[config.mk]
export PLATFORM = asap7
export DESIGN_NAME = alu_serial_ctrl
export DESIGN_NICKNAME = d
export VERILOG_FILES = /design/src/rtl/alu_serial_ctrl.sv
export SDC_FILE = /design/constraint.sdc
export NUM_CORES = 1
export LEC_CHECK = 0
export ABC_AREA = 1
export BUFFER_PORTS_ARGS = -buffer_cell BUFx2_ASAP7_75t_R
export CORE_ASPECT_RATIO = 1.1
export CORE_UTILIZATION = 33
export CORNER = BC
export DETAILED_ROUTE_END_ITERATION = 6
export GPL_TIMING_DRIVEN = 0
export PLACE_DENSITY = 0.68
export SYNTH_ARGS = -nofsm -noshare
export SYNTH_HDL_FRONTEND = slang
export SYNTH_SLANG_ARGS = --single-unit
[constraint.sdc]
# times in ps, capacitances in fF
create_clock -name clk -period 140 [get_ports clk]
set_input_delay 7 -clock clk [delete_from_list [all_inputs] [get_ports clk]]
set_output_delay 7 -clock clk [all_outputs]
set_load 2 [all_outputs]
[src/rtl/alu_serial_ctrl.sv]
// alu_serial_ctrl: bit-serial sequencer for a single external 1-bit ALU slice.
// Operands are walked LSB first, one bit per clock. The slice carry-out is
// fed back as the next bit's carry-in. The result, final carry, N flag and
// zero flag are collected and held until the next operation completes.
module alu_serial_ctrl #(
  parameter  int WIDTH = 4,
  localparam int CW    = $clog2(WIDTH)
) (
  input  logic             clk,
  input  logic             rst,
  input  logic             start,
  input  logic [1:0]       op,
  input  logic [WIDTH-1:0] a_in,
  input  logic [WIDTH-1:0] b_in,
  input  logic             cin_in,
  output logic             alu_a,
  output logic             alu_b,
  output logic             alu_cin,
  output logic             alu_m0,
  output logic             alu_m1,
  input  logic             alu_f,
  input  logic             alu_cout,
  input  logic             alu_n,
  output logic             busy,
  output logic             done,
  output logic [WIDTH-1:0] result,
  output logic             cout,
  output logic             n_flag,
  output logic             zero
);

  typedef enum logic [1:0] {
    IDLE = 2'd0,
    RUN  = 2'd1,
    DONE = 2'd2
  } state_t;

  localparam logic [CW-1:0] LAST_IDX = CW'(WIDTH - 1);

  state_t           state_r;
  state_t           state_next_s;
  logic [CW-1:0]    idx_r;
  logic [WIDTH-1:0] a_r;
  logic [WIDTH-1:0] b_r;
  logic [1:0]       op_r;
  logic             cin_r;
  logic             carry_r;
  logic [WIDTH-1:0] work_r;
  logic [WIDTH-1:0] work_next_s;
  logic [WIDTH-1:0] result_r;
  logic             cout_r;
  logic             n_flag_r;
  logic             zero_r;
  logic             accept_s;
  logic             last_s;

  // Accept only when idle or finishing; mark the final bit of a RUN.
  always_comb begin
    accept_s = start && ((state_r == IDLE) || (state_r == DONE));
    last_s   = (state_r == RUN) && (idx_r == LAST_IDX);
  end

  // Next-state logic for the IDLE/RUN/DONE sequencer.
  always_comb begin
    state_next_s = state_r;
    case (state_r)
      IDLE: begin
        if (start) state_next_s = RUN;
        else       state_next_s = IDLE;
      end
      RUN: begin
        if (last_s) state_next_s = DONE;
        else        state_next_s = RUN;
      end
      DONE: begin
        if (start) state_next_s = RUN;
        else       state_next_s = IDLE;
      end
      default: state_next_s = IDLE;
    endcase
  end

  // State register; reset overrides any pending start.
  always_ff @(posedge clk) begin
    if (rst) state_r <= IDLE;
    else     state_r <= state_next_s;
  end

  // Working value with the current slice result merged into bit idx_r.
  always_comb begin
    work_next_s        = work_r;
    work_next_s[idx_r] = alu_f;
  end

  // Operand latching, per-bit capture and final result/flag update.
  always_ff @(posedge clk) begin
    if (rst) begin
      idx_r    <= '0;
      a_r      <= '0;
      b_r      <= '0;
      op_r     <= 2'b00;
      cin_r    <= 1'b0;
      carry_r  <= 1'b0;
      work_r   <= '0;
      result_r <= '0;
      cout_r   <= 1'b0;
      n_flag_r <= 1'b0;
      zero_r   <= 1'b0;
    end else if (accept_s) begin
      idx_r   <= '0;
      a_r     <= a_in;
      b_r     <= b_in;
      op_r    <= op;
      cin_r   <= cin_in;
      carry_r <= 1'b0;
      work_r  <= '0;
    end else if (state_r == RUN) begin
      work_r  <= work_next_s;
      carry_r <= alu_cout;
      if (last_s) begin
        idx_r    <= '0;
        result_r <= work_next_s;
        cout_r   <= alu_cout;
        n_flag_r <= alu_n;
        zero_r   <= (work_next_s == '0);
      end else begin
        idx_r <= idx_r + CW'(1);
      end
    end
  end

  // Slice drive: bit idx_r of the latched operands during RUN, quiet otherwise.
  always_comb begin
    alu_a   = 1'b0;
    alu_b   = 1'b0;
    alu_cin = 1'b0;
    alu_m0  = 1'b0;
    alu_m1  = 1'b0;
    if (state_r == RUN) begin
      alu_a   = a_r[idx_r];
      alu_b   = b_r[idx_r];
      alu_cin = (idx_r == '0) ? cin_r : carry_r;
      alu_m0  = op_r[0];
      alu_m1  = op_r[1];
    end else begin
      alu_a   = 1'b0;
      alu_b   = 1'b0;
      alu_cin = 1'b0;
      alu_m0  = 1'b0;
      alu_m1  = 1'b0;
    end
  end

  assign busy   = (state_r == RUN);
  assign done   = (state_r == DONE);
  assign result = result_r;
  assign cout   = cout_r;
  assign n_flag = n_flag_r;
  assign zero   = zero_r;

endmodule

; Word-level counts from Yosys, hierarchy flattened
; Index checks and enable logic that the tools add are counted.
[totals]
register_bits = 27
in_bits = 17
out_inout_bits = 14
wordCells = 46
[op_classes]
addsub = 1
magnitude_cmp = 2
eq_ne = 3
mux = 17
bitwise = 1
n_reduce_logical = 10
[ops]
columns = op, n
row1 = $mux W1, 10
row2 = $bmux W1 S2, 2
row3 = $bwmux W4, 1
row4 = $eq A2 B2 Y1 const B, 2
row5 = $logic_not A2 Y1, 2
row6 = $logic_not A4 Y1, 1
row7 = $mux W2, 2
row8 = $pmux W2 S2, 1
row9 = $reduce_or A2 Y1, 2
row10 = $logic_and A1 B1 Y1, 3
row11 = $lt A2 B3 Y1 const B, 1
row12 = $reduce_and A3 Y1, 1
row13 = $add A2 B1 Y2 const B, 1
row14 = $demux W1 S2, 1
row15 = $eq A2 B1 Y1 const B, 1
row16 = $ge A2 B1 Y1 const B, 1
row17 = $logic_or A1 B1 Y1, 1
row18 = $not A1 Y1, 1

; Depth between registers and ports, before layout
; Gate-level depths: netlist of run 1.
[logic_depth]
ltp_word = 6
depth_mapped = 7
ltp_nobuf = 6

; Worst setup path before layout of run 1
; OpenSTA, ideal clock, no wires.
[synth_path]
kind = flip-flop to flip-flop
startpoint = reg state_r[1]
endpoint = reg cout_r (netlist: cout)
setup_ps = 15.1
arrival_ps = 126.1
t_required_ps = 124.9
setup_slack_ps = -1.2
stages_incl_launch_ff = 7
path_buffers = 1
synth_period_minus_slack_ps = 141.2
path_cell_list = DFFHQNx1 > INVx2 > NOR2x2 > NAND2x2 > BUFx6f > OA21x2 > OA21x2
[synth_between]
elab_chain_cells = 5
word_cells_on_any_way = 8
cone_classes = eq/ne: 2 / bitwise: 1 / reduce/logical: 5
[synth_lines]
columns = element, line_no
row1 = start: declaration, 40  ; state_t state_r;
row2 = start signal: assignment, 86  ; else state_r <= state_next_s;
row3 = $eq A2 B2 Y1 / $logic_not A2 Y1 (equally long branches), 59  ; accept_s = start && ((state_r == IDLE) || (state_r == DONE));
row4 = $logic_or A1 B1 Y1, 59
row5 = $logic_and A1 B1 Y1, 59
row6 = $not A1 Y1 (no source line), --
row7 = $reduce_and A3 Y1 (no source line) *, --
row8 = end signal: assignment, 123  ; cout_r <= alu_cout;
row9 = end: declaration, 51  ; logic cout_r;
; Mark *: on every way between the ends. The rest lies on a longest branch, timed or not.
; A chain may end at the register's enable or synchronous reset.

; Worst setup path after layout of run 1
[layout_path]
startpoint = reg idx_r[0]
endpoint = out alu_a
[layout_between]
elab_chain_cells = 3
[layout_lines]
columns = element, line_no
row1 = start: declaration, 42  ; logic [CW-1:0] idx_r;
row2 = start signal: assignment, 127  ; idx_r <= idx_r + CW'(1);
row3 = $bmux W1 S2, 140  ; alu_a = a_r[idx_r];
row4 = $mux W1 (implied by the code), 140
row5 = $mux W1, 139  ; if (state_r == RUN) begin
row6 = end: declaration, 16  ; output logic alu_a,
; No other way between the ends. The select of a mux whose other input is x is not followed.

==> run_results.csv, run 1 <==
group,metric,value,unit
status,status,"finished with violations",
status,violations,"setup timing",
critical_path,arrival,166,ps
synthesis,synthDistinctLibCells,23,
grt,grt-ovfl-total,0,
sta,timing.hold.ws,4.80,ps
route,routed-wl-m4,25,um
placed_design,place_area,22.5,um^2
die,pin_count,31,
cts,cts_tree,"built",
synthesis,synthDominantCellAreaShare,40.5,%
synthesis,synth_compound_area_share,29.1,%
synthesis,synth_xor_area_share,0,%
cts,clkLatencyLatePin,36,ps
sta,fmax,5780,MHz
placed_design,portBuffers,29,
cts,cts.path.max_buffers,2,
die,initial_core_util,34.8,%
synthesis,ys_top_cells_by_area,"DFFHQNx1 40%, OA21x2 13%, NAND2x1 6.5%",
critical_path,reg2reg_slack,-20,ps
worst_hold_path,hold_depth,4,
cts,root_buffer,"BUFx2",
die,core,53.9,um^2
layout,diodes,0,
critical_path,worstSetupPathType,"reg -> out",
synthesis,ys_seq_elements,26,
synthesis,synth_comb_area_leader,"compound AO/OA/AOI/OAI gates",
synthesis,syn_avg_cell_area,0.129,um^2
route,wirelength,383,um
cts,cts_sinks,26,
grt,grt_pass1_wl,630,um
synthesis,yosysTopAreaCell,"DFFHQNx1",
synthesis,synthSimpleGateAreaFrac,18.2,%
die,die_area,90.9,um^2
worst_hold_path,hold_class,"in -> reg",
sta,hold_viol,0,
synthesis,synth_ff_type,"DFFHQNx1",
route,via_per_inst,5.30,
sta,maxSlewHeadroom,88.2,%
synthesis,synth_nets,162,
worst_hold_path,min_from,"alu_n",
sta,fin_crit_sh,124,%
route,wl_m2,145,um
flow_run,max_cap_violations,0,
synthesis,synthAdderAreaFrac,0,%
layout,final_cell_mix,"54 x BUFx2, 25 x DFFHQNx1, 24 x OA21x2, 20 x INVx1, 18 x BUFx3",
synthesis,ys_warn_count,1,
grt,grt_max_degree,14,
layout,syn_to_final_growth,50.8,%
critical_path,worstReg2RegStart,"state_r[1]",
critical_path,startpoint_type,"register",
critical_path,reg2regPathDepth,8,
critical_path,path_max_fanout,6,
sta,fin_skew,2.48,ps
critical_path,endpoint_kind,"output pin",
synthesis,syn_inst,145,
route,wl_m3,194,um
critical_path,reg2reg_to,"n_flag",
placed_design,gp_congestion,0.494,
critical_path,crit_required,133,ps
cts,cts-htree-levels,1,
sta,tightestPinTransition,37.7,ps
power,p_leak,20.0,nW
die,chipHeight,9.90,um
layout,final_area,28.3,um^2
placed_design,post-dp-hpwl,254,um
die,die_w,9.18,um
route,first_pass_iters,2,
synthesis,syn_area,18.7,um^2
sta,slew_viol_final,0,
power,peakVddDrop,4.53,mV
layout,layout_commonest_cell,"BUFx2",
route,drt_iter0_drc,10,
sta,layout_min_cycle_time,173,ps
placed_design,place_inst,230,
sta,setup_ws,-33.1,ps
route,ant_nets,0,
route,wl_per_cell,1.34,um
power,p_per_area,20700,nW/um^2
sta,rsz0062_at_grt,"true",
sta,setup_viol,27,
layout,instances_no_fill,285,
layout,num-nets-final,248,
cts,clkTransAtPathRegs,32,ps
worst_hold_path,holdPathEnd,"n_flag",
power,finalPower,0.000586,W
route,route.vias.total,1510,
grt,track_usage,5.31,%
synthesis,yosysSeqAreaShare,40.5,%
layout,drive_gt1_share,61.1,%
cts,numCtsBuffers,3,
die,placementRows,28,
synthesis,async_flop_share,0,%
route,drc,0,
grt,grt_pass1_vias,1554,
layout,nFillCells,279,
-- kinds of logic (layout without fill, tap and decap cells) --
| kind of cell | Yosys count | after routing |
|---|---|---|
| and+or+nand+nor | 33 | 33 |
| AOI/OAI and AO/OA | 50 | 50 |
| DFF | 26 | 26 |
| buffers and inverters | 36 | 120 |
-- worst max path at each step --
| stage | from | to | slack [ps] | depth (start not counted) |
|---|---|---|---|---|
| floorplan | state_r[1] | cout | -1 | 6 |
| global placement | idx_r[0] | alu_b | -9 | 6 |
| detailed placement | idx_r[0] | alu_b | -9 | 6 |
| CTS | idx_r[0] | alu_b | -34 | 6 |
| global route | idx_r[0] | alu_b | -39 | 6 |
| finish | idx_r[0] | alu_a | -33 | 6 |
-- power breakdown --
group          leakage [nW]  switching, W  total [W]  internal (W)
clock network         0.130     0.0000831   0.000113     0.0000296
logic                  15.6     0.0000713   0.000167     0.0000958
registers              4.28    0.00000882   0.000306      0.000297
total                  20.0      0.000163   0.000586      0.000422
-- flip-flops by register name (all words and copies together), names as in the netlist --
register / count
state_r: 2
cout: 1
cin_r: 1
a_r: 4
work_r: 3
carry_r: 1
idx_r: 2
result: 4
b_r: 4
zero: 1
op_r: 2
n_flag: 1
-- routing by layer --
metal	track usage, %	part of all wire (%)
M3	11.4	51
M2	10.4	38
M7	0	0
M5	2.02	4.4
M4	1.90	6.5
M6	0	0
-- final cells by class --
cell class / instances / area, um^2 / area share, %
buffer: 7 / 1.11 / 3.92
timing repair inverter: 1 / 0.0875 / 0.310
inverter: 29 / 1.53 / 5.42
sequential: 26 / 7.60 / 26.9
clock buffer: 3 / 0.219 / 0.774
tap: 56 / 1.63 / 5.78
timing repair buffer: 80 / 6.98 / 24.7
multi-input combinational: 83 / 9.10 / 32.2
-- through the flow --
step	setup TNS, ps	worst slack, ps	util, %
2_1_floorplan	-2.37	-1.19	-
3_3_place_gp	-87.5	-8.95	41.7
3_5_place_dp	-87.5	-9.16	41.7
4_1_cts	-251	-33.7	50.8
5_1_grt	-442	-38.7	52.4
6_report	-309	-33.1	52.4
-- worst max-delay path, cell delays in order, from the launching register on --
cell      delay [ps]
DFFHQNx1          42
BUFx12            22
NAND2x2            9
INVx2              7
AO22x1            18
OA21x2            17
BUFx3             14
-- synth_stat cells (2+ instances only) --
| cell type | n |
|---|---|
| BUFx3 | 3 |
| AO21x1 | 6 |
| AOI21x1 | 7 |
| NAND2x1 | 14 |
| AND3x1 | 2 |
| AO22x1 | 2 |
| OAI21x1 | 2 |
| NOR2x2 | 2 |
| DFFHQNx1 | 26 |
| OAI22x1 | 2 |
| OA211x2 | 6 |
| INVx1 | 25 |
| BUFx6f | 3 |
| NAND3x1 | 3 |
| INVx2 | 4 |
| OA21x2 | 24 |
| NOR2x1 | 8 |
-- what timing repair did --
item,CTS,global route
endpoints found under the setup margin,21,32
setup buffers,19,3
pin swaps,12,5
endpoints found under the hold margin,23,0
resized for setup,35,15
cloned,1,2
hold buffers,29,0
Power figures use the tool's default switching activity.
==> run 2, diff against run 1 <==
Settings changed: CELL_PAD_IN_SITES_DETAIL_PLACEMENT from default to 2, CELL_PAD_IN_SITES_GLOBAL_PLACEMENT from default to 2, CORE_UTILIZATION 33 to 31, PLACE_DENSITY 0.68 to 0.88, TNS_END_PERCENT from default to 20.
==> run 2 against run 1 <==
The flow still finishes with violations (setup timing); register-to-register slack about the same; wire length increased by 38%; maximum frequency decreased by 3.7%; worst hold slack got worse by 2.3 ps; flip-flop and latch count unchanged; power increased by 2.0%; critical endpoint unchanged.
==> run_results.csv, run 2 (synthesis results as in run 1) <==
group,metric,value,unit
sta,timing.hold.ws,2.48,ps
route,drc,0,
critical_path,startpoint_type,"register",
cts,numCtsBuffers,3,
grt,grt-ovfl-total,0,
cts,clkLatencyLatePin,38,ps
grt,grt_pass1_vias,1659,
layout,nFillCells,385,
layout,multi_input_area,8.98,um^2
sta,rsz0062_at_grt,"true",
layout,regArea,7.60,um^2
sta,setup_viol,24,
die,placementRows,29,
worst_hold_path,min_from,"alu_f",
layout,syn_to_final_growth,46.8,%
placed_design,place_area,22.5,um^2
layout,num-nets-final,242,
layout,final_cell_mix,"55 x BUFx2, 25 x DFFHQNx1, 24 x OA21x2, 22 x INVx1, 16 x BUFx3",
grt,track_usage,7.04,%
critical_path,arrival,173,ps
worst_hold_path,holdPathEnd,"result[0]",
critical_path,reg2reg_to,"cout",
sta,maxSlewHeadroom,88.3,%
critical_path,worstReg2RegStart,"state_r[1]",
cts,cts-htree-levels,1,
sta,slew_viol_final,0,
placed_design,post-dp-hpwl,295,um
route,via_per_inst,5.57,
grt,grt_pass1_wl,823,um
route,wl_per_cell,1.88,um
sta,fin_skew,2.30,ps
power,p_per_area,21700,nW/um^2
route,wirelength,529,um
sta,setup_ws,-39.9,ps
placed_design,place_inst,232,
worst_hold_path,hold_class,"in -> reg",
cts,clkTransAtPathRegs,35,ps
die,initial_core_util,32.6,%
placed_design,gp_congestion,0.494,
sta,layout_min_cycle_time,180,ps
die,core,57.5,um^2
critical_path,endpoint_kind,"output pin",
route,first_pass_iters,2,
power,p_leak,18.8,nW
route,drt_iter0_drc,11,
critical_path,path_max_fanout,6,
power,finalPower,0.000597,W
die,die_w,9.41,um
route,route.vias.total,1572,
critical_path,worstSetupPathType,"reg -> out",
critical_path,reg2regPathDepth,8,
status,violations,"setup timing",
layout,diodes,0,
sta,tightestPinTransition,37.4,ps
layout,final_area,27.5,um^2
cts,root_buffer,"BUFx2",
die,die_area,95.6,um^2
grt,grt_max_degree,16,
flow_run,max_cap_violations,0,
sta,timing.setup.tns,-345,ps
layout,drive_gt1_share,58.5,%
die,pin_count,31,
sta,fmax,5560,MHz
worst_hold_path,hold_depth,4,
sta,hold_viol,0,
critical_path,crit_required,133,ps
cts,cts_tree,"built",
layout,instances_no_fill,282,
status,status,"finished with violations",
die,chipHeight,10.2,um
cts,cts.path.max_buffers,2,
power,peakVddDrop,4.07,mV
placed_design,portBuffers,29,
layout,layout_commonest_cell,"BUFx2",
route,ant_nets,0,
cts,cts_sinks,26,
sta,fin_crit_sh,128,%
critical_path,reg2reg_slack,-20,ps
-- run 2: cell types whose count changed in the layout (fill, tap and decap cells not counted), sizes merged --
cell | before | now
BUF | 90 | 85
-- run 2: how the worst max path moves through the flow --
stage               start    end  cells past startpoint
2_1_floorplan  state_r[1]   cout                      6
3_3_place_gp     idx_r[0]  alu_b                      6
3_5_place_dp     idx_r[0]  alu_b                      6
4_1_cts          idx_r[0]  alu_a                      6
5_1_grt          idx_r[0]  alu_a                      6
6_report         idx_r[0]  alu_a                      6
-- run 2: critical path, stage by stage, from the launching register on --
cell and delay, ps:
DFFHQNx1 43, BUFx12 22, NAND2x2 10, INVx2 8, AO22x1 19, OA21x2 17, BUFx3 14
-- run 2: metal layers --
layer	wire length, um	up-vias	GRT usage [%]
M7	0	-	0
M6	0	0	0
M5	19	0	2.33
M4	29	21	2.28
M3	293	61	17.0
M2	186	867	12.1
M1	-	623	-
-- run 2: layout make-up --
type / count / area share [%]
clock inverters: 1 / 0.265
multi-input cells: 83 / 32.7
plain buffers: 7 / 4.03
inverters: 29 / 5.46
flip-flops and latches: 26 / 27.6
clock buffers: 3 / 0.795
repair buffers: 75 / 23.0
well taps: 58 / 6.15
-- run 2: timing repair --
action	4_1_cts	5_1_grt
gates resized for setup	28	9
hold buffers	29	0
setup buffers	14	3
pin swaps	9	4
endpoints found under the hold margin	21	0
endpoints found under the setup margin	23	31
-- run 2: report_power, final --
group          leakage, nW  switching (W)  internal (W)
logic                 14.4      0.0000721     0.0000913
registers             4.28     0.00000915      0.000297
clock network        0.179      0.0000935     0.0000339
total                 18.8       0.000175      0.000422
-- run 2: through the flow --
| stage | util, % | setup slack [ps] |
|---|---|---|
| finish | 47.8 | -39.9 |
| global route | 47.8 | -45.3 |
| CTS | 46.6 | -35.9 |
| detailed placement | 39.2 | -9.67 |
| global placement | 39.2 | -9.10 |
| floorplan | - | -1.19 |
==> run 3, diff against run 2 <==
Settings changed: REMOVE_ABC_BUFFERS from default to 1.
==> run 3 against run 2 <==
The run still ends with setup timing unresolved; combinational power shrank 18%; clock skew is 1.4 ps higher; utilization is 3.1 points lower; die area stayed put; largest cell class unchanged; worst setup slack gained 0.59 ps; final area decreased by 6.6%.
==> run_results.csv, run 3 (synthesis results as in run 1) <==
group,metric,value,unit
layout,multi_input_area,9.10,um^2
grt,track_usage,5.81,%
critical_path,worstSetupPathType,"reg -> out",
route,drc,0,
sta,fin_skew,3.66,ps
sta,maxSlewHeadroom,78.3,%
route,first_pass_iters,3,
status,violations,"setup timing",
power,p_per_area,21700,nW/um^2
die,initial_core_util,32.6,%
power,seq_power_share,55.4,%
power,p_leak,16.3,nW
power,finalPower,0.000557,W
power,pwr-share-clk,20.4,%
layout,diodes,0,
layout,utilization,44.7,%
sta,slew_viol_final,0,
sta,rsz0062_at_grt,"true",
layout,nFillCells,394,
die,die_area,95.6,um^2
sta,tightestPinTransition,69.3,ps
critical_path,path_max_fanout,4,
power,swShare,28.3,%
route,wl_per_cell,1.58,um
die,placementRows,29,
grt,grt-ovfl-total,0,
route,via_per_inst,5.21,
cts,numCtsBuffers,3,
layout,layout_commonest_cell,"BUFx2",
cts,clkLatencyLatePin,37,ps
grt,grt_pass1_wl,706,um
sta,setup_viol,16,
flow_run,max_cap_violations,0,
layout,instances_no_fill,270,
critical_path,setup.worst_path.end,"alu_b",
status,status,"finished with violations",
power,p_sw,0.000157,W
critical_path,reg2reg_to,"n_flag",
critical_path,worstReg2RegStart,"state_r[0]",
grt,grt_pass1_vias,1568,
die,die_w,9.41,um
sta,setup_ws,-39.3,ps
cts,cts_tree,"built",
power,p_comb_share,24.2,%
placed_design,place_inst,226,
die,pin_count,31,
sta,layout_min_cycle_time,179,ps
sta,fmax,5580,MHz
critical_path,arrival,172,ps
placed_design,post-dp-hpwl,278,um
layout,final_cell_mix,"55 x BUFx2, 24 x OA21x2, 23 x DFFHQNx1, 21 x INVx1, 17 x BUFx3",
power,intPower,0.000399,W
critical_path,reg2reg_slack,-20,ps
cts,root_buffer,"BUFx2",
route,ant_nets,0,
critical_path,startpoint_type,"register",
sta,hold_viol,0,
critical_path,startpoint,"idx_r[1]",
worst_hold_path,hold_class,"in -> reg",
cts,cts_sinks,26,
critical_path,reg2regPathDepth,5,
layout,num-nets-final,231,
power,peakVddDrop,4.42,mV
die,core,57.5,um^2
critical_path,endpoint_kind,"output pin",
critical_path,crit_required,133,ps
die,chipHeight,10.2,um
cts,cts-htree-levels,1,
route,wirelength,426,um
placed_design,dp_slack,-33.3,ps
route,route.vias.total,1407,
cts,cts.path.max_buffers,2,
placed_design,gp_congestion,0.485,
cts,clkTransAtPathRegs,32,ps
layout,syn_to_final_growth,37.1,%
grt,grt_max_degree,18,
placed_design,portBuffers,30,
layout,drive_gt1_share,58.5,%
sta,fin_crit_sh,128,%
route,drt_iter0_drc,13,
layout,regArea,7.63,um^2
[run 3: cell type report]
| cell class | instances | share of cell area, % |
|---|---|---|
| clock buffer | 3 | 0.851 |
| inverter | 29 | 5.79 |
| multi-input combinational | 83 | 35.4 |
| sequential | 26 | 29.7 |
| tap | 58 | 6.58 |
| timing repair buffer | 71 | 21.7 |
[run 3: worst min path at each step]
stage,from,endpoint,slack [ps],cells after the start
after floorplan,rst,zero,2,1
after global placement,b_in[1],b_r[1],24,2
after detailed placement,b_in[0],b_r[0],24,2
after CTS,rst,result[0],2,4
after global routing,rst,result[1],1,4
final,rst,result[0],2,4
[run 3: timing repair]
action                     in CTS  in global routing
setup endpoints to repair      22                 22
hold buffers                   28                  0
pin swaps                       6                  5
hold endpoints to repair       21                  0
setup buffers                  10                  3
gates resized for setup        19                  6
[run 3: layer usage]
metal  wire length, um  global-route usage [%]  vias to the layer above
M4                  23                    1.85                       12
M7                   0                       0                        -
M2                 164                    11.3                      749
M3                 223                    12.9                       46
M5                  14                    1.87                        0
M6                   0                       0                        0
M1                   -                       -                      600
[run 3: worst max-delay path: stages, from the launching register on]
cell and delay, ps:
DFFHQNx2 60, INVx3 15, NOR2x2 8, AO22x1 19, OA21x2 17, BUFx3 14
[run 3: power groups by stage]
stage | registers, W | logic, W | clock network, W
after floorplan | 0.000319 | 0.0000746 | 0
final | 0.000309 | 0.000134 | 0.000114
after global routing | 0.000310 | 0.000141 | 0.000123
after detailed placement | 0.000320 | 0.0000987 | 0
after global placement | 0.000320 | 0.0000978 | 0
after CTS | 0.000308 | 0.000132 | 0.000116
[run 3: metrics by stage]
step                TNS, ps  hold slack, ps  instance area (um^2)
floorplan              -126            1.73                  17.8
finish                 -245            2.38                  25.7
global route           -331           0.960                  25.7
detailed placement     -373            24.2                  21.7
global placement       -330            24.0                  21.7
CTS                    -235            1.98                  25.2
